File: src/rtl/uart_buffered_if.sv
// uart_buffered_if: native CPU memory bus bundle for uart_buffered.
//   mem_valid  request from the master
//   mem_addr   byte address
//   mem_wstrb  write strobes, any bit set marks a write
//   mem_wdata  write data
//   mem_rdata  read data, valid while mem_ready is high
//   mem_ready  one-cycle completion pulse from the slave
interface uart_buffered_if;
  logic        mem_valid;
  logic [31:0] mem_addr;
  logic [3:0]  mem_wstrb;
  logic [31:0] mem_wdata;
  logic [31:0] mem_rdata;
  logic        mem_ready;

  modport master (
    output mem_valid, mem_addr, mem_wstrb, mem_wdata,
    input  mem_rdata, mem_ready
  );

  modport slave (
    input  mem_valid, mem_addr, mem_wstrb, mem_wdata,
    output mem_rdata, mem_ready
  );
endinterface

File: src/rtl/uart_buffered.sv
// uart_buffered: memory-mapped UART with TX/RX FIFOs, programmable baud
// divider and sticky overrun/framing (and optionally parity) error flags.
// Optional even parity is enabled by defining UART_BUFFERED_PARITY_EN.
// Ports:
//   clk     system clock
//   resetn  synchronous active-low reset
//   bus     memory bus slave (valid/ready, byte strobes), 256-byte window
//   tx      serial output, idle high
//   rx      serial input, asynchronous to clk
// Registers: 0x00 STATUS (W1C bits 2..4), 0x04 TXDATA, 0x08 RXDATA,
//            0x0C DIVIDER (clocks per bit, minimum 4).
module uart_buffered #(
  parameter logic [31:0] ADDR      = 32'h0000_0000,
  parameter real         CLK_FREQ  = 1e6,
  parameter real         BAUDRATE  = 115200,
  parameter int          DATA_BITS = 8,
  parameter int          STOP_BITS = 1,
  parameter int          TX_DEPTH  = 16,
  parameter int          RX_DEPTH  = 16
) (
  input  logic            clk,
  input  logic            resetn,
  uart_buffered_if.slave  bus,
  output logic            tx,
  input  logic            rx
);

  localparam int          RST_DIV_I = $rtoi(CLK_FREQ / BAUDRATE + 0.5);
  localparam logic [15:0] RST_DIV   = 16'(RST_DIV_I);
  localparam int          TAW       = $clog2(TX_DEPTH);
  localparam int          RAW       = $clog2(RX_DEPTH);
  localparam logic [2:0]  LAST_BIT  = 3'(DATA_BITS - 1);

  typedef enum logic [2:0] {TX_IDLE, TX_START, TX_DATA, TX_PARITY, TX_STOP} tx_state_t;
  typedef enum logic [2:0] {RX_IDLE, RX_START, RX_DATA, RX_PARITY, RX_STOP} rx_state_t;

  // ---------------- bus decode ----------------
  logic       sel, accept, is_wr;
  logic [7:0] off;
  logic       wr_status, wr_tx, wr_div, rd_rx;
  logic [15:0] unused_wdata;

  assign sel       = bus.mem_valid && (bus.mem_addr[31:8] == ADDR[31:8]);
  assign accept    = sel && !bus.mem_ready;
  assign is_wr     = |bus.mem_wstrb;
  assign off       = bus.mem_addr[7:0];
  assign wr_status = accept && is_wr && (off == 8'h00);
  assign wr_tx     = accept && is_wr && (off == 8'h04);
  assign rd_rx     = accept && !is_wr && (off == 8'h08);
  assign wr_div    = accept && is_wr && (off == 8'h0C);
  assign unused_wdata = bus.mem_wdata[31:16];

  logic [15:0] divider;
  logic        overrun, framing_err;
`ifdef UART_BUFFERED_PARITY_EN
  logic        parity_err;
`endif

  // ---------------- TX FIFO ----------------
  logic [DATA_BITS-1:0] tx_mem [TX_DEPTH];
  logic [TAW:0]         tx_wp, tx_rp;
  logic                 tx_empty, tx_full, tx_push, tx_pop;
  logic [DATA_BITS-1:0] tx_head;

  assign tx_empty = (tx_wp == tx_rp);
  assign tx_full  = (tx_wp[TAW] != tx_rp[TAW]) && (tx_wp[TAW-1:0] == tx_rp[TAW-1:0]);
  assign tx_push  = wr_tx && (!tx_full || tx_pop);
  assign tx_head  = tx_mem[tx_rp[TAW-1:0]];

  always_ff @(posedge clk) begin
    if (tx_push) tx_mem[tx_wp[TAW-1:0]] <= bus.mem_wdata[DATA_BITS-1:0];
  end

  always_ff @(posedge clk) begin
    if (!resetn) begin
      tx_wp <= '0;
      tx_rp <= '0;
    end else begin
      if (tx_push) tx_wp <= tx_wp + 1'b1;
      if (tx_pop)  tx_rp <= tx_rp + 1'b1;
    end
  end

  // ---------------- RX FIFO ----------------
  logic [DATA_BITS-1:0] rx_mem [RX_DEPTH];
  logic [RAW:0]         rx_wp, rx_rp;
  logic                 rx_empty, rx_full, rx_push, rx_pop;
  logic [DATA_BITS-1:0] rx_head, rx_shift;

  assign rx_empty = (rx_wp == rx_rp);
  assign rx_full  = (rx_wp[RAW] != rx_rp[RAW]) && (rx_wp[RAW-1:0] == rx_rp[RAW-1:0]);
  assign rx_pop   = rd_rx && !rx_empty;
  assign rx_head  = rx_mem[rx_rp[RAW-1:0]];

  always_ff @(posedge clk) begin
    if (rx_push) rx_mem[rx_wp[RAW-1:0]] <= rx_shift;
  end

  always_ff @(posedge clk) begin
    if (!resetn) begin
      rx_wp <= '0;
      rx_rp <= '0;
    end else begin
      if (rx_push) rx_wp <= rx_wp + 1'b1;
      if (rx_pop)  rx_rp <= rx_rp + 1'b1;
    end
  end

  // ---------------- TX shifter ----------------
  tx_state_t            tx_state;
  logic [16:0]          tx_cnt, tx_bit_len, tx_stop_len;
  logic [15:0]          tx_div;
  logic [DATA_BITS-1:0] tx_shift;
  logic [2:0]           tx_bit;
`ifdef UART_BUFFERED_PARITY_EN
  logic                 tx_par;
`endif

  assign tx_bit_len  = {1'b0, tx_div} - 17'd1;
  assign tx_stop_len = (STOP_BITS == 2) ? {tx_div, 1'b0} - 17'd1 : tx_bit_len;
  // Pop happens both from IDLE and at the last STOP clock so frames chain with no gap.
  assign tx_pop = !tx_empty && ((tx_state == TX_IDLE) ||
                                (tx_state == TX_STOP && tx_cnt == '0));

  always_ff @(posedge clk) begin
    if (!resetn) begin
      tx_state <= TX_IDLE;
      tx       <= 1'b1;
      tx_cnt   <= '0;
      tx_div   <= RST_DIV;
      tx_shift <= '0;
      tx_bit   <= '0;
`ifdef UART_BUFFERED_PARITY_EN
      tx_par   <= 1'b0;
`endif
    end else begin
      case (tx_state)
        TX_IDLE, TX_STOP: begin
          if (tx_state == TX_IDLE || tx_cnt == '0) begin
            if (!tx_empty) begin
              tx       <= 1'b0;
              tx_shift <= tx_head;
              tx_div   <= divider;
              tx_cnt   <= {1'b0, divider} - 17'd1;
              tx_state <= TX_START;
`ifdef UART_BUFFERED_PARITY_EN
              tx_par   <= ^tx_head;
`endif
            end else begin
              tx       <= 1'b1;
              tx_state <= TX_IDLE;
            end
          end else begin
            tx_cnt <= tx_cnt - 17'd1;
          end
        end
        TX_START: begin
          if (tx_cnt == '0) begin
            tx       <= tx_shift[0];
            tx_shift <= tx_shift >> 1;
            tx_bit   <= '0;
            tx_cnt   <= tx_bit_len;
            tx_state <= TX_DATA;
          end else begin
            tx_cnt <= tx_cnt - 17'd1;
          end
        end
        TX_DATA: begin
          if (tx_cnt == '0) begin
            if (tx_bit == LAST_BIT) begin
`ifdef UART_BUFFERED_PARITY_EN
              tx       <= tx_par;
              tx_cnt   <= tx_bit_len;
              tx_state <= TX_PARITY;
`else
              tx       <= 1'b1;
              tx_cnt   <= tx_stop_len;
              tx_state <= TX_STOP;
`endif
            end else begin
              tx       <= tx_shift[0];
              tx_shift <= tx_shift >> 1;
              tx_bit   <= tx_bit + 3'd1;
              tx_cnt   <= tx_bit_len;
            end
          end else begin
            tx_cnt <= tx_cnt - 17'd1;
          end
        end
`ifdef UART_BUFFERED_PARITY_EN
        TX_PARITY: begin
          if (tx_cnt == '0) begin
            tx       <= 1'b1;
            tx_cnt   <= tx_stop_len;
            tx_state <= TX_STOP;
          end else begin
            tx_cnt <= tx_cnt - 17'd1;
          end
        end
`endif
        default: begin
          tx       <= 1'b1;
          tx_state <= TX_IDLE;
        end
      endcase
    end
  end

  // ---------------- RX sampler ----------------
  rx_state_t   rx_state;
  logic        rx_s1, rx_s2;
  logic [15:0] rx_cnt, rx_div;
  logic [2:0]  rx_bit;
  logic        stop_hit;
`ifdef UART_BUFFERED_PARITY_EN
  logic        rx_par_bit;
`endif

  assign stop_hit = (rx_state == RX_STOP) && (rx_cnt == '0);
  assign rx_push  = stop_hit && rx_s2 && (!rx_full || rx_pop);

  always_ff @(posedge clk) begin
    if (!resetn) begin
      rx_s1    <= 1'b1;
      rx_s2    <= 1'b1;
      rx_state <= RX_IDLE;
      rx_cnt   <= '0;
      rx_div   <= RST_DIV;
      rx_bit   <= '0;
      rx_shift <= '0;
`ifdef UART_BUFFERED_PARITY_EN
      rx_par_bit <= 1'b0;
`endif
    end else begin
      rx_s1 <= rx;
      rx_s2 <= rx_s1;
      case (rx_state)
        RX_IDLE: begin
          if (!rx_s2) begin
            rx_div   <= divider;
            rx_cnt   <= {1'b0, divider[15:1]} - 16'd1;
            rx_state <= RX_START;
          end
        end
        RX_START: begin
          if (rx_cnt == '0) begin
            if (rx_s2) begin
              rx_state <= RX_IDLE;
            end else begin
              rx_cnt   <= rx_div - 16'd1;
              rx_bit   <= '0;
              rx_state <= RX_DATA;
            end
          end else begin
            rx_cnt <= rx_cnt - 16'd1;
          end
        end
        RX_DATA: begin
          if (rx_cnt == '0) begin
            rx_shift <= {rx_s2, rx_shift[DATA_BITS-1:1]};
            rx_cnt   <= rx_div - 16'd1;
            if (rx_bit == LAST_BIT) begin
`ifdef UART_BUFFERED_PARITY_EN
              rx_state <= RX_PARITY;
`else
              rx_state <= RX_STOP;
`endif
            end else begin
              rx_bit <= rx_bit + 3'd1;
            end
          end else begin
            rx_cnt <= rx_cnt - 16'd1;
          end
        end
`ifdef UART_BUFFERED_PARITY_EN
        RX_PARITY: begin
          if (rx_cnt == '0) begin
            rx_par_bit <= rx_s2;
            rx_cnt     <= rx_div - 16'd1;
            rx_state   <= RX_STOP;
          end else begin
            rx_cnt <= rx_cnt - 16'd1;
          end
        end
`endif
        RX_STOP: begin
          // Leave at the stop-bit centre so the next start edge is not missed.
          if (rx_cnt == '0) rx_state <= RX_IDLE;
          else              rx_cnt   <= rx_cnt - 16'd1;
        end
        default: rx_state <= RX_IDLE;
      endcase
    end
  end

  // ---------------- control registers and flags ----------------
  always_ff @(posedge clk) begin
    if (!resetn) begin
      divider     <= RST_DIV;
      overrun     <= 1'b0;
      framing_err <= 1'b0;
`ifdef UART_BUFFERED_PARITY_EN
      parity_err  <= 1'b0;
`endif
    end else begin
      if (wr_div) divider <= (bus.mem_wdata[15:0] < 16'd4) ? 16'd4 : bus.mem_wdata[15:0];
      // Set terms are OR-ed after the clear so a same-cycle event survives W1C.
      overrun     <= (stop_hit && rx_s2 && rx_full && !rx_pop) ||
                     (overrun && !(wr_status && bus.mem_wdata[2]));
      framing_err <= (stop_hit && !rx_s2) ||
                     (framing_err && !(wr_status && bus.mem_wdata[3]));
`ifdef UART_BUFFERED_PARITY_EN
      parity_err  <= (stop_hit && rx_s2 && ((^rx_shift) != rx_par_bit)) ||
                     (parity_err && !(wr_status && bus.mem_wdata[4]));
`endif
    end
  end

  // ---------------- read path ----------------
  logic [31:0] status, rd_val;
  logic        par_flag;

`ifdef UART_BUFFERED_PARITY_EN
  assign par_flag = parity_err;
`else
  assign par_flag = 1'b0;
`endif

  assign status = {26'd0, (!tx_empty || tx_state != TX_IDLE), par_flag,
                   framing_err, overrun, !rx_empty, !tx_full};

  always_comb begin
    rd_val = '0;
    case (off)
      8'h00:   rd_val = status;
      8'h08:   rd_val = rx_empty ? '0 : 32'(rx_head);
      8'h0C:   rd_val = {16'd0, divider};
      default: rd_val = '0;
    endcase
  end

  always_ff @(posedge clk) begin
    if (!resetn) begin
      bus.mem_ready <= 1'b0;
      bus.mem_rdata <= '0;
    end else begin
      bus.mem_ready <= accept;
      bus.mem_rdata <= (accept && !is_wr) ? rd_val : '0;
    end
  end

endmodule
File: src/flat_wrapper.sv
// flat-port wrapper written by rule: the top's interface ports become plain ports
module uart_buffered_flat 
#(
  parameter logic [31:0] ADDR      = 32'h0000_0000,
  parameter real         CLK_FREQ  = 1e6,
  parameter real         BAUDRATE  = 115200,
  parameter int          DATA_BITS = 8,
  parameter int          STOP_BITS = 1,
  parameter int          TX_DEPTH  = 16,
  parameter int          RX_DEPTH  = 16
)
  (clk, resetn, tx, rx, bus_mem_valid, bus_mem_addr, bus_mem_wstrb, bus_mem_wdata, bus_mem_rdata, bus_mem_ready);
  uart_buffered_if bus_i ();
  input  logic clk;
  input  logic resetn;
  output logic tx;
  input  logic rx;
  input wire logic [$bits(bus_i.mem_valid)-1:0] bus_mem_valid;
  input wire logic [$bits(bus_i.mem_addr)-1:0] bus_mem_addr;
  input wire logic [$bits(bus_i.mem_wstrb)-1:0] bus_mem_wstrb;
  input wire logic [$bits(bus_i.mem_wdata)-1:0] bus_mem_wdata;
  output wire logic [$bits(bus_i.mem_rdata)-1:0] bus_mem_rdata;
  output wire logic [$bits(bus_i.mem_ready)-1:0] bus_mem_ready;
  assign bus_i.mem_valid = bus_mem_valid;
  assign bus_i.mem_addr = bus_mem_addr;
  assign bus_i.mem_wstrb = bus_mem_wstrb;
  assign bus_i.mem_wdata = bus_mem_wdata;
  assign bus_mem_rdata = bus_i.mem_rdata;
  assign bus_mem_ready = bus_i.mem_ready;
  uart_buffered #(.ADDR(ADDR), .CLK_FREQ(CLK_FREQ), .BAUDRATE(BAUDRATE), .DATA_BITS(DATA_BITS), .STOP_BITS(STOP_BITS), .TX_DEPTH(TX_DEPTH), .RX_DEPTH(RX_DEPTH)) u_core (.clk(clk), .resetn(resetn), .bus(bus_i), .tx(tx), .rx(rx));
endmodule
File: config.mk
export PLATFORM = asap7
export DESIGN_NAME = uart_buffered_flat
export DESIGN_NICKNAME = d
export VERILOG_FILES = /design/src/rtl/uart_buffered_if.sv /design/src/rtl/uart_buffered.sv /design/src/flat_wrapper.sv
export SDC_FILE = /design/constraint.sdc
export NUM_CORES = 1
export LEC_CHECK = 0
export BUFFER_PORTS_ARGS = -buffer_cell BUFx3_ASAP7_75t_R
export CORE_UTILIZATION = 30
export CORNER = TC
export DETAILED_ROUTE_END_ITERATION = 8
export PLACE_DENSITY_LB_ADDON = 0.05
export SLEW_MARGIN = 10
export SYNTH_ARGS = -nofsm -noshare
export SYNTH_HDL_FRONTEND = slang
export SYNTH_SLANG_ARGS = --single-unit
File: constraint.sdc
# times in ps, capacitances in fF
create_clock -name clk -period 405 [get_ports clk]
set_input_delay 20.25 -clock clk [delete_from_list [all_inputs] [get_ports clk]]
set_output_delay 20.25 -clock clk [all_outputs]
set_load 2 [all_outputs]
==> run summary, run 1 <==
The register clock-pin slew on the reported worst setup and hold paths is 17 ps. In this run the clock root is driven by a BUFx8. Data on the critical path arrives at its endpoint at 477 ps. In this run, the number of DRC markers left after iteration 0 of detailed routing was 465. Clock latency on the worst-skew pair, taken at its later pin, is 102 ps. The share of synthesized cell area in and, or, nand and nor gates was 24.15%. Via count of the first global-routing pass: 19900.

From left edge to right edge, the die measures 34.60 microns. The worst hold-check path type was in2reg. In this run the tool buffered the top-level ports with 73 buffer cells.

STA classifies the critical path endpoint as a flop. On the final layout, the worst hold slack is 5.473 ps. Entering global routing, the biggest net connects 59 pins. The slowest stage of the critical path is the OR5x2 cell.

The largest family of logic cells by synthesized area is compound AO/OA/AOI/OAI gates. The length of routed wiring on M2 was 3.882 mm. The parity-gate share of the synthesized area counting xor and xnor cells was 4.477%. The most used flip-flop cell after synthesis is DFFHQNx1.

The number of placed instances, taps included, is 2831. The largest single stage delay on the critical path is 68 ps. The fraction of the mapped netlist area in adder cells was 0%. Along the worst path, the maximum fanout reaches 16.

In this run the remaining antenna-violating nets after routing total 0. Wire segments on M4 add up to 382 microns in the final route. The area of the die was 0.001197 sq mm; the count of buffering cells on the critical path with inverters included was 3.

The number of different library cells in the post-synthesis netlist was 37. The logs give 329.4 sq um for the cell area reported after detailed placement and 415 for the number of sinks on the clock net. Cells with a size suffix above 1 make up 38.61% of the layout.

The logs give 4 for the iteration count of the initial detailed-routing pass and 1 for the total of warnings raised by yosys. The critical path goes through INVx1, OR4x1, OR5x2, OR4x2, BUFx3, OR3x1, BUFx6f, NAND2x1, OA21x2. After routing the design area is 347.2 sq um. After synthesis, the cell types taking the most area are DFFHQNx1 (38%), NAND2x1 (11%), OA21x2 (9.3%). The average footprint of a synthesized cell is 0.1264 sq um, and the post-layout net count is 2707. After detailed routing, the number of vias per cell comes to 7.646. Summed over all layers, the global routing overflow is 0.

The share of the clock period used by the worst path after layout was 97.37%; the H-tree depth was 1. The logs give 8.465 mm for the final routed wirelength across all metal layers and 2536 MHz for the achievable frequency. The run finished with clean final reports. The worst voltage drop across the vdd grid was 4891 uV. The logs give 0 for the remaining routing DRC violations and 37.95% for the post-synthesis sequential area ratio.

Pin placement for this block handled 106 I/O pins. In this run the tightest slew margin relative to its limit is 52.49%. After synthesis the netlist holds a flip-flop and latch count of 415. The HPWL after detailed placement is 5.670 mm. The initial utilization of the core area, before any placement, comes to 30.22%. For this design the static power due to leakage is 381.9 nW. For the wire length on M3, the log shows 4.046 mm. The logs give 2522 for the number of standard cells after synthesis and 120 for the number of placement rows. The number of antenna diodes in the final layout is 0. The average routed wire per standard cell was 2.864 microns. Setup violations remaining at the end of the flow were counted as 0. The setup check on the worst reg-to-reg path leaves a slack of 11 ps. The worst-margin pin slew was 152.0 ps; the setup skew after layout was 11.99 ps. The classification of the worst setup path is reg2reg.

Fill cells in the final layout number 5066. The floorplan step defined a core boundary enclosing 0.001055 sq mm. The complex-gate fraction of the synthesized area works out to 24.19%. The first global-routing pass estimated 12.09 mm of wire.

The run gives 32.91% as the final core utilization. By instance count, the leading cell after synthesis is DFFHQNx1. The synthesized design spends more area on one cell type than any other, namely DFFHQNx1.

The final number of hold-violating endpoints is 0, and the number of violations of the max-capacitance limit is 0. Compared with the post-synthesis result, the final layout area differs by 8.885%. The async set or reset register ratio after synthesis works out to 0%.

The tools report the critical path launch point type as a flop. The run gives 26 as the number of clock buffers inserted by TritonCTS. Broken down by cell family, the worst path's largest delay share belongs to simple AND/OR/NAND/NOR gates.

The clock period could shrink to 394.4 ps. The height of the chip is 34.60 microns, and the power per standard cell area is 9019 mW/mm^2. The non-filler instance count after layout was 2956. The clock passes through at most 3 buffers.

Summed over its instances, the top area cell type makes up 37.95% of the synthesized netlist area. The run gives 22600 as the detailed-route via count. TritonCTS built the clock tree. For the worst setup path, the data required time is 487 ps. The synthesized netlist occupies a cell area of 318.9 sq um.

For this run, the total global-route usage over all layers was measured as 8.140%. The number of pins with negative max-slew slack in the final report is 0, and the weighted congestion reported at the end of routability-driven placement is 0.5454. Sorting the synthesized cells by how often they occur yields DFFHQNx1 (415), NAND2x1 (397), OA21x2 (289), INVx1 (252), OA211x2 (212).
-- layer usage --
| layer | global-route usage (%) | up-vias | share of wire (%) |
|---|---|---|---|
| M7 | 0 | - | 0 |
| M6 | 0 | 0 | 0 |
| M5 | 1.016 | 0 | 1.8 |
| M4 | 1.033 | 103 | 4.5 |
| M3 | 16.62 | 741 | 48 |
| M2 | 20.76 | 12970 | 46 |
| M1 | - | 8788 | - |
-- worst reg2reg max path: cells and delay by family (launching register included) --
kind	cells	stage delay, ps
DFF	1	55
AOI/OAI and AO/OA	1	23
and+or+nand+nor	5	228
buffers and inverters	3	72
-- kinds of logic after synthesis --
kind of cell	count (synthesis)
AND/OR/NAND/NOR	847
AO/OA/AOI/OAI	708
buffers and inverters	462
flip-flops	415
XOR/XNOR	89
other	1
-- cell type report --
class                   count  area (sq um)  share of cell area (%)
flip-flops and latches    415         121.1                   34.87
tie cells                  16        0.6998                  0.2016
inverters                 252         11.02                   3.175
well taps                 301         8.777                   2.528
repair buffers            279         25.03                   7.211
clock buffers              39         11.07                   3.187
clock inverters             9        0.9331                  0.2688
multi-input cells        1645         168.6                   48.56
-- metrics by stage --
stage | setup WS [ps] | TNS [ps] | power [W]
after global routing | -0.7973 | -1.926 | 0.003227
final | 10.65 | 0 | 0.003131
after floorplan | 1.781 | 0 | 0.001988
after detailed placement | -0.04005 | -0.05349 | 0.002108
after global placement | 0.2507 | 0 | 0.002109
after CTS | 1.175 | 0 | 0.003158
-- repair_timing --
action	4_1_cts	5_1_grt
resized for setup	0	5
hold buffers	71	0
hold endpoints to repair	192	0
endpoints found under the setup margin	0	76
setup buffers	0	3
-- cells in the final DEF (no fill, tap or decap), types with 19 or more instances in the layout --
cell / n
DFFHQNx1: 413
BUFx16f: 24
INVx1: 252
BUFx3: 179
AND2x2: 77
NAND2x1: 397
AND3x1: 82
NOR2x1: 36
OR3x1: 131
BUFx2: 74
OA211x2: 212
AOI21x1: 63
XNOR2x2: 70
BUFx6f: 25
AO21x1: 78
AO32x1: 24
XOR2x2: 19
OR4x1: 28
AND4x1: 39
OA21x2: 289
-- path summary, 6_finish.rpt --
| path | startpoint | endpoint | cells past startpoint |
|---|---|---|---|
| setup / recovery | u_core.bus.mem_ready | u_core.tx_mem[2][0] | 9 |
| setup reg to reg | u_core.bus.mem_ready | u_core.tx_mem[2][0] | 9 |
| hold / removal | bus_mem_wdata[2] | u_core.divider[2] | 4 |
| hold reg to reg | u_core.rx_s1 | u_core.rx_s2 | 1 |
-- power breakdown --
group          switching, W  internal, W  leakage (nW)
clock network      0.000468     0.000588          18.1
registers         0.0000542      0.00130          89.9
logic              0.000380     0.000345           274
total              0.000902      0.00223           382
-- state kept, by name, indices dropped and copies added (netlist names), 8 cells and up, named ones only --
signal / flops
u_core.rx_mem: 128
u_core.tx_mem: 128
u_core.tx_cnt: 17
u_core.bus.mem_rdata: 16
u_core.divider: 16
u_core.rx_cnt: 16
u_core.rx_div: 16
u_core.tx_div: 16
u_core.rx_shift: 8
u_core.tx_shift: 8
No activity file was read; power rests on OpenSTA's default activity.
==> run 2: changes to the inputs <==
--- a/config.mk
+++ b/config.mk
@@ -10,6 +10,7 @@
 export CORNER = TC
 export DETAILED_ROUTE_END_ITERATION = 8
 export PLACE_DENSITY_LB_ADDON = 0.05
+export REMOVE_ABC_BUFFERS = 1
 export SLEW_MARGIN = 10
 export SYNTH_ARGS = -nofsm -noshare
 export SYNTH_HDL_FRONTEND = slang
==> run summary, run 2 (synthesis gave the netlist of run 1 again) <==
The run finished with clean final reports. The run gives 20290 (+2.0%) as the via count of the first global-routing pass. The count of buffering cells on the critical path with inverters included is 2 (-1). The logs give 0 (unchanged) for the post-cts repair resize count and 79 (+34%) for the largest net degree at the start of global routing.

For the worst voltage drop across the vdd grid, the log shows 5113 uV (+4.5%). The worst setup path is of the reg2reg kind. The post-detailed-placement half-perimeter wirelength is 5.894 mm (+3.9%). The worst-path maximum fanout was 16 (unchanged). The area inside the core boundary is 0.001055 sq mm (unchanged), and the register clock-pin slew on the reported worst setup and hold paths is 20 ps (+3 ps). The run gives 0 (unchanged) as the remaining routing DRC violations. The slowest stage of the critical path is the DFFHQNx1 cell.

For the count of endpoints failing setup in the final report, the log shows 0 (unchanged). The clock latency at the later pin of the worst-skew pair is 102 ps (about the same). For the initial core utilization, the log shows 30.22% (unchanged).

The tools report the top-level I/O count as 106 (unchanged). The average routed wire per standard cell came out at 2.912 microns (+1.7%). Broken down by cell family, the worst path's largest delay share belongs to simple AND/OR/NAND/NOR gates.

The most frequent standard cell in the layout excluding fill and tap cells was DFFHQNx1. Data arrival time of the critical path: 477 ps (about the same). The logs give 22600 (unchanged) for the detailed-route via count and 4 (unchanged) for the iteration count of the initial detailed-routing pass.

The vias per cell was 7.674 (+0.37%). The cell sitting at the root of the clock tree is a BUFx8. For the post-layout net count, the log shows 2696 (-0.41%). The power per standard cell area was 9005 mW/mm^2 (-0.16%); the height of the chip was 34.60 microns (unchanged).

The share of the clock period used by the worst path after layout came out at 97.38% (about the same). TritonCTS built the clock tree. The overall routing resource usage is 8.368% (+0.23 points). The kind of capture point of the worst setup path is a flop. The achievable frequency was 2536 MHz (about the same). The count of port buffers added during placement came out at 73 (unchanged). The number of clock buffers inserted by TritonCTS is 26 (unchanged), and the data required time at the worst endpoint is 487 ps (about the same). The number of violations of the max-capacitance limit is 0 (unchanged).

The tools report the antenna diode count as 0 (unchanged). The top cell types in the final layout, fill and taps aside, are DFFHQNx1 (412), NAND2x1 (397), OA21x2 (289). Post-layout instance area: 345.7 sq um (-0.42%). The worst hold-check path type was in2reg. The worst-margin pin slew is 224.7 ps (+72.66 ps), and the number of pins with negative max-slew slack in the final report is 0 (unchanged).

Horizontal die dimension: 34.60 microns (unchanged). The cell area reported after detailed placement was 329.2 sq um (about the same). The final number of hold-violating endpoints was 0 (unchanged); the remaining max-slew budget at the tightest pin was 29.78% (-23 points). The logs give 3 (unchanged) for the number of buffers between clock root and the deepest sink and 10.84 ps (-1.146 ps) for the setup skew after layout. Relative to the synthesized area, the layout overhead comes to 8.423%.

The largest stage delay on the critical path is 59 ps (-9 ps). The total power draw is 0.003113 W (-0.58%), and the H-tree depth is 1 (unchanged). The fraction of layout instances using a drive strength above 1 works out to 38.28% (-0.33 points). The DRC violation total after the first TritonRoute iteration is 425 (-8.6%), and the remaining number of nets flagged by the antenna check after routing is 0 (unchanged). STA classifies the critical path startpoint as a flop. The residual overflow from global routing is 0 (unchanged), and the number of placement rows is 120 (unchanged). The run gives 0.001197 sq mm (unchanged) as the area of the die. The tools report the final routed wirelength across all metal layers as 8.575 mm (+1.3%). The number of sinks on the clock net was 415 (unchanged). For the wire length of the first global-routing pass, the log shows 12.42 mm (+2.8%). The clock period minus worst slack came out at 394.4 ps (+0.04540 ps).

Walking the worst path, the cells encountered are AND5x2, AND5x2, AOI211x1, OR4x2, BUFx6f, OR4x1, BUFx6f, NAND2x1, OA21x2. Cell leakage power: 379.2 nW (-0.71%). Setup repair after global routing could not meet its margin everywhere. The run gives 0.5544 (+1.7%) as the weighted congestion reported at the end of routability-driven placement.
-- run 2: cell count changes in the layout (fill, tap and decap cells not counted), sizes merged --
cell     change
OR4          -1
INV          +2
BUF         -11
CKINVDC      -1
-- run 2: worst paths after layout --
path / start / to / slack, ps / cells after the start
worst min-delay path: bus_mem_wdata[4] / u_core.tx_mem[0][4] / 8 / 4
worst min register to register: u_core.rx_s1 / u_core.rx_s2 / 47 / 1
worst max-delay path: u_core.tx_cnt[4] / u_core.tx_mem[7][7] / 11 / 9
worst max register to register: u_core.tx_cnt[4] / u_core.tx_mem[7][7] / 11 / 9
-- run 2: final cells by class --
cell class | instances | area [sq um]
clock inverters | 10 | 0.8456
tie cells | 16 | 0.6998
fillers | 5062 | 709.3
multi-input cells | 1644 | 168.4
well taps | 301 | 8.777
inverters | 252 | 11.02
repair buffers | 269 | 24.22
clock buffers | 38 | 10.64
flip-flops and latches | 415 | 121.1
-- run 2: timing repair --
action                     CTS  global route
hold buffers                69             0
hold endpoints to repair   180             0
setup buffers                0             0
setup endpoints to repair    0             4
-- run 2: layer usage --
| layer | wire length [microns] | global-route usage [%] | vias up | share of wire (%) |
|---|---|---|---|---|
| M1 | - | - | 8763 | - |
| M2 | 3872 | 20.92 | 12940 | 45 |
| M3 | 4159 | 17.23 | 789 | 49 |
| M4 | 377 | 1.279 | 107 | 4.4 |
| M5 | 165 | 1.085 | 0 | 1.9 |
| M6 | 0 | 0 | 0 | 0 |
| M7 | 0 | 0 | - | 0 |
-- run 2: worst reg2reg max path, stage by stage, from the launching register on --
cell	delay, ps
DFFHQNx1	59
AND5x2	45
AND5x2	46
AOI211x1	29
OR4x2	54
BUFx6f	26
OR4x1	46
BUFx6f	26
NAND2x1	23
OA21x2	23
-- run 2: through the flow --
step / util [%] / setup TNS (ps) / setup slack, ps / hold slack [ps] / std cells
6_report: 32.77 / 0 / 10.60 / 7.823 / 2945
5_1_grt: 32.77 / -3.426 / -1.429 / 0.8444 / 2945
4_1_cts: 32.77 / 0 / 11.97 / 0.04882 / 2945
3_5_place_dp: 31.20 / 0 / 5.332 / 46.67 / 2828
3_3_place_gp: 31.20 / 0 / 6.081 / 46.76 / 2828
2_1_floorplan: - / -12716 / -261.5 / 14.96 / 2327
-- run 2: report_power, final --
group	total [W]	switching [W]	internal [W]	leakage (nW)
combinational	0.000730	0.000388	0.000342	272
sequential	0.00135	0.0000497	0.00130	89.9
clock	0.00104	0.000472	0.000566	17.6
total	0.00311	0.000910	0.00220	379
==> run 3: changes to the inputs <==
--- a/config.mk
+++ b/config.mk
@@ -6,8 +6,10 @@
 export NUM_CORES = 1
 export LEC_CHECK = 0
 export BUFFER_PORTS_ARGS = -buffer_cell BUFx3_ASAP7_75t_R
+export CORE_ASPECT_RATIO = 0.7
 export CORE_UTILIZATION = 30
 export CORNER = TC
+export CTS_BUF_LIST = BUFx16f_ASAP7_75t_R
 export DETAILED_ROUTE_END_ITERATION = 8
 export PLACE_DENSITY_LB_ADDON = 0.05
 export REMOVE_ABC_BUFFERS = 1
==> run summary, run 3 (synthesis gave the netlist of run 1 again) <==
The run finished with clean final reports. The number of placement rows was 100 (-17%). TritonCTS built the clock tree.

The data required time at the worst endpoint is 472 ps (-15 ps). The final routed wirelength across all metal layers came out at 8.600 mm (+0.29%). The cell area reported after detailed placement was 328.3 sq um (-0.27%). The cell repeated most along the worst path is AND5x2.

The top-level I/O count was 106 (unchanged); the DRC violation total after the first TritonRoute iteration was 511 (+20%). The switching power share of the total works out to 29.20% (about the same). The achievable frequency is 2555 MHz (+0.77%). The tools report the critical path launch point type as a flop. The post-detailed-placement half-perimeter wirelength was 5.859 mm (-0.59%); the detailed-route via count was 22880 (+1.2%). Leaving out fill and tap cells, the most frequent cells in the layout are DFFHQNx1 (413), NAND2x1 (393), OA21x2 (289).

The kind of cell with the highest combined delay along the critical path is simple AND/OR/NAND/NOR gates. The via count of the first global-routing pass was 20060 (-1.1%); the final core utilization was 32.86% (+0.093 points). The largest stage delay on the critical path was 66 ps (+7 ps); the iteration count of the initial detailed-routing pass was 4 (unchanged). The worst voltage drop across the vdd grid was 3718 uV (-27%). The run gives 2698 (+0.074%) as the post-layout net count. The register clock-pin slew on the reported worst setup and hold paths is 18 ps (about the same). The final number of hold-violating endpoints is 0 (unchanged), and the switching power of the nets is 0.0009186 W (+0.95%). The tools report the residual overflow from global routing as 0 (unchanged).

The area of the die is 0.001199 sq mm (+0.17%). Routed signal wires occupy layers up through M5. Among all stages on the critical path, the largest delay is contributed by OR4x2.

The H-tree depth was 1 (unchanged). The number of buffers between clock root and the deepest sink came out at 3 (unchanged). The average routed wire per standard cell came out at 2.970 microns (+2.0%). The tools report the number of pins with negative max-slew slack in the final report as 0 (unchanged).

The total power draw is 0.003146 W (+1.0%). The remaining number of nets flagged by the antenna check after routing was 0 (unchanged); the count of port buffers added during placement was 73 (unchanged). The remaining routing DRC violations came out at 0 (unchanged). The most frequent standard cell in the layout excluding fill and tap cells was DFFHQNx1. The clock period minus worst slack is 391.4 ps (-2.996 ps), and the remaining max-slew budget at the tightest pin is 33.00% (+3.2 points).

The horizontal die dimension works out to 40.97 microns (+18%). For the final worst slack, the log shows 13.60 ps (+2.996 ps). The antenna diode count is 0 (unchanged). The part of the power in registers is 42.7% (-0.5 points), and the fraction of layout instances using a drive strength above 1 is 38.26% (about the same).

The data arrival time of the critical path was 458 ps (-18 ps). For the length of routed wiring on M2, the log shows 4.314 mm (+11%). The kind of capture point of the worst setup path was a flop.

The tools report the setup skew after layout as 8.903 ps (-1.937 ps). For the power share of the clock group, the log shows 34.1% (+0.8 points). The worst setup path is of the reg2reg kind.

For the pre-CTS setup slack, the log shows -0.1677 ps (-5.500 ps). The number of clock buffers inserted by TritonCTS was 25 (-3.8%). The post-layout instance area is 345.4 sq um (about the same), and the wire length of the first global-routing pass is 12.30 mm (-0.96%). The combinational cell fraction of total power is 23.2% (-0.3 points). The height of the chip came out at 29.28 microns (-15%). Walking the worst path, the cells encountered are AND5x2, AND5x2, AOI211x1, OR4x2, BUFx3, OR3x1, BUFx6f, NAND2x1, OA21x2.

For the initial core utilization, the log shows 30.33% (+0.11 points). The worst slack on hold paths came out at 10.18 ps (+2.355 ps). The layout-stage area growth over the synthesis result was 8.341% (about the same); the largest net degree at the start of global routing was 100 (+27%).

The power per standard cell area is 9106 mW/mm^2 (+1.1%), and the overall routing resource usage is 8.286% (-0.082 points). The vias per cell is 7.902 (+3.0%), and the worst-path maximum fanout is 8 (-8). Wire length on M3: 3.655 mm (-12%). The clock latency at the later pin of the worst-skew pair is 81 ps (-21 ps), and the worst-margin pin slew is 214.4 ps (-10.30 ps). The run gives 0 (unchanged) as the number of violations of the max-capacitance limit. Number of sinks on the clock net: 415 (unchanged). Count of buffering cells on the critical path with inverters included: 2 (unchanged). Cell leakage power: 381.4 nW (+0.59%). The tightest min-delay check is of the in2reg type. The internal power of the cells was 0.002227 W (+1.1%). The run gives 0.5736 (+3.5%) as the weighted congestion reported at the end of routability-driven placement. The tools report the root buffer selected by CTS as BUFx16f. The tools report the M4 wirelength from detailed routing as 448 microns (+19%).

The share of the clock period used by the worst path after layout works out to 96.64% (-0.74 points). The area inside the core boundary was 0.001051 sq mm (-0.36%); the count of endpoints failing setup in the final report was 0 (unchanged).
run 3: cell count changes in the layout (fill, tap and decap cells not counted), moves of 4 or more:
cell,change
INVx3,-4
BUFx16f,+10
BUFx6f,-5
NAND2x2,+4
BUFx2,-12
BUFx3,+17
NAND2x1,-4
run 3: metal layers:
layer	vias to the layer above	track usage, %
M3	849	14.79
M6	0	0
M5	0	1.161
M2	13130	23.17
M7	-	0
M1	8769	-
M4	131	1.483
run 3: final timing paths:
kind	start	to	slack [ps]	cells past startpoint
worst max-delay path	u_core.tx_cnt[4]	u_core.tx_mem[0][6]	14	9
worst min-delay path	bus_mem_wdata[0]	u_core.tx_mem[14][0]	10	4
worst max register to register	u_core.tx_cnt[4]	u_core.tx_mem[0][6]	14	9
worst min register to register	u_core.rx_s1	u_core.rx_s2	41	1
run 3: timing repair:
| item | 4_1_cts | 5_1_grt |
|---|---|---|
| setup endpoints to repair | 0 | 56 |
| setup buffers | 0 | 2 |
| resized for setup | 0 | 4 |
| hold buffers | 58 | 0 |
| hold endpoints to repair | 158 | 0 |
run 3: layout make-up:
type / instances / area, sq um
clock buffer: 34 / 10.91
fill: 4983 / 705.8
sequential: 415 / 121.1
multi-input combinational: 1645 / 168.7
tap: 251 / 7.319
clock inverter: 12 / 1.429
tie: 16 / 0.6998
timing repair buffer: 271 / 24.25
inverter: 252 / 11.02
run 3: worst reg2reg max path, stage by stage (launching register included):
cell and delay, ps:
DFFHQNx1 59, AND5x2 46, AND5x2 37, AOI211x1 33, OR4x2 67, BUFx3 33, OR3x1 36, BUFx6f 28
NAND2x1 18, OA21x2 23
run 3: power groups by stage:
stage | clock [W] | sequential (W) | combinational [W]
floorplan | 0 | 0.00144 | 0.000489
global placement | 0 | 0.00139 | 0.000722
detailed placement | 0 | 0.00139 | 0.000720
CTS | 0.00109 | 0.00135 | 0.000733
global route | 0.00113 | 0.00134 | 0.000768
finish | 0.00107 | 0.00134 | 0.000730
run 3: through the flow:
step	std cells	setup TNS, ps
after floorplan	2327	-12716
after global placement	2788	0
after detailed placement	2788	-0.1677
after CTS	2892	0
after global routing	2896	-1.531
final	2896	0
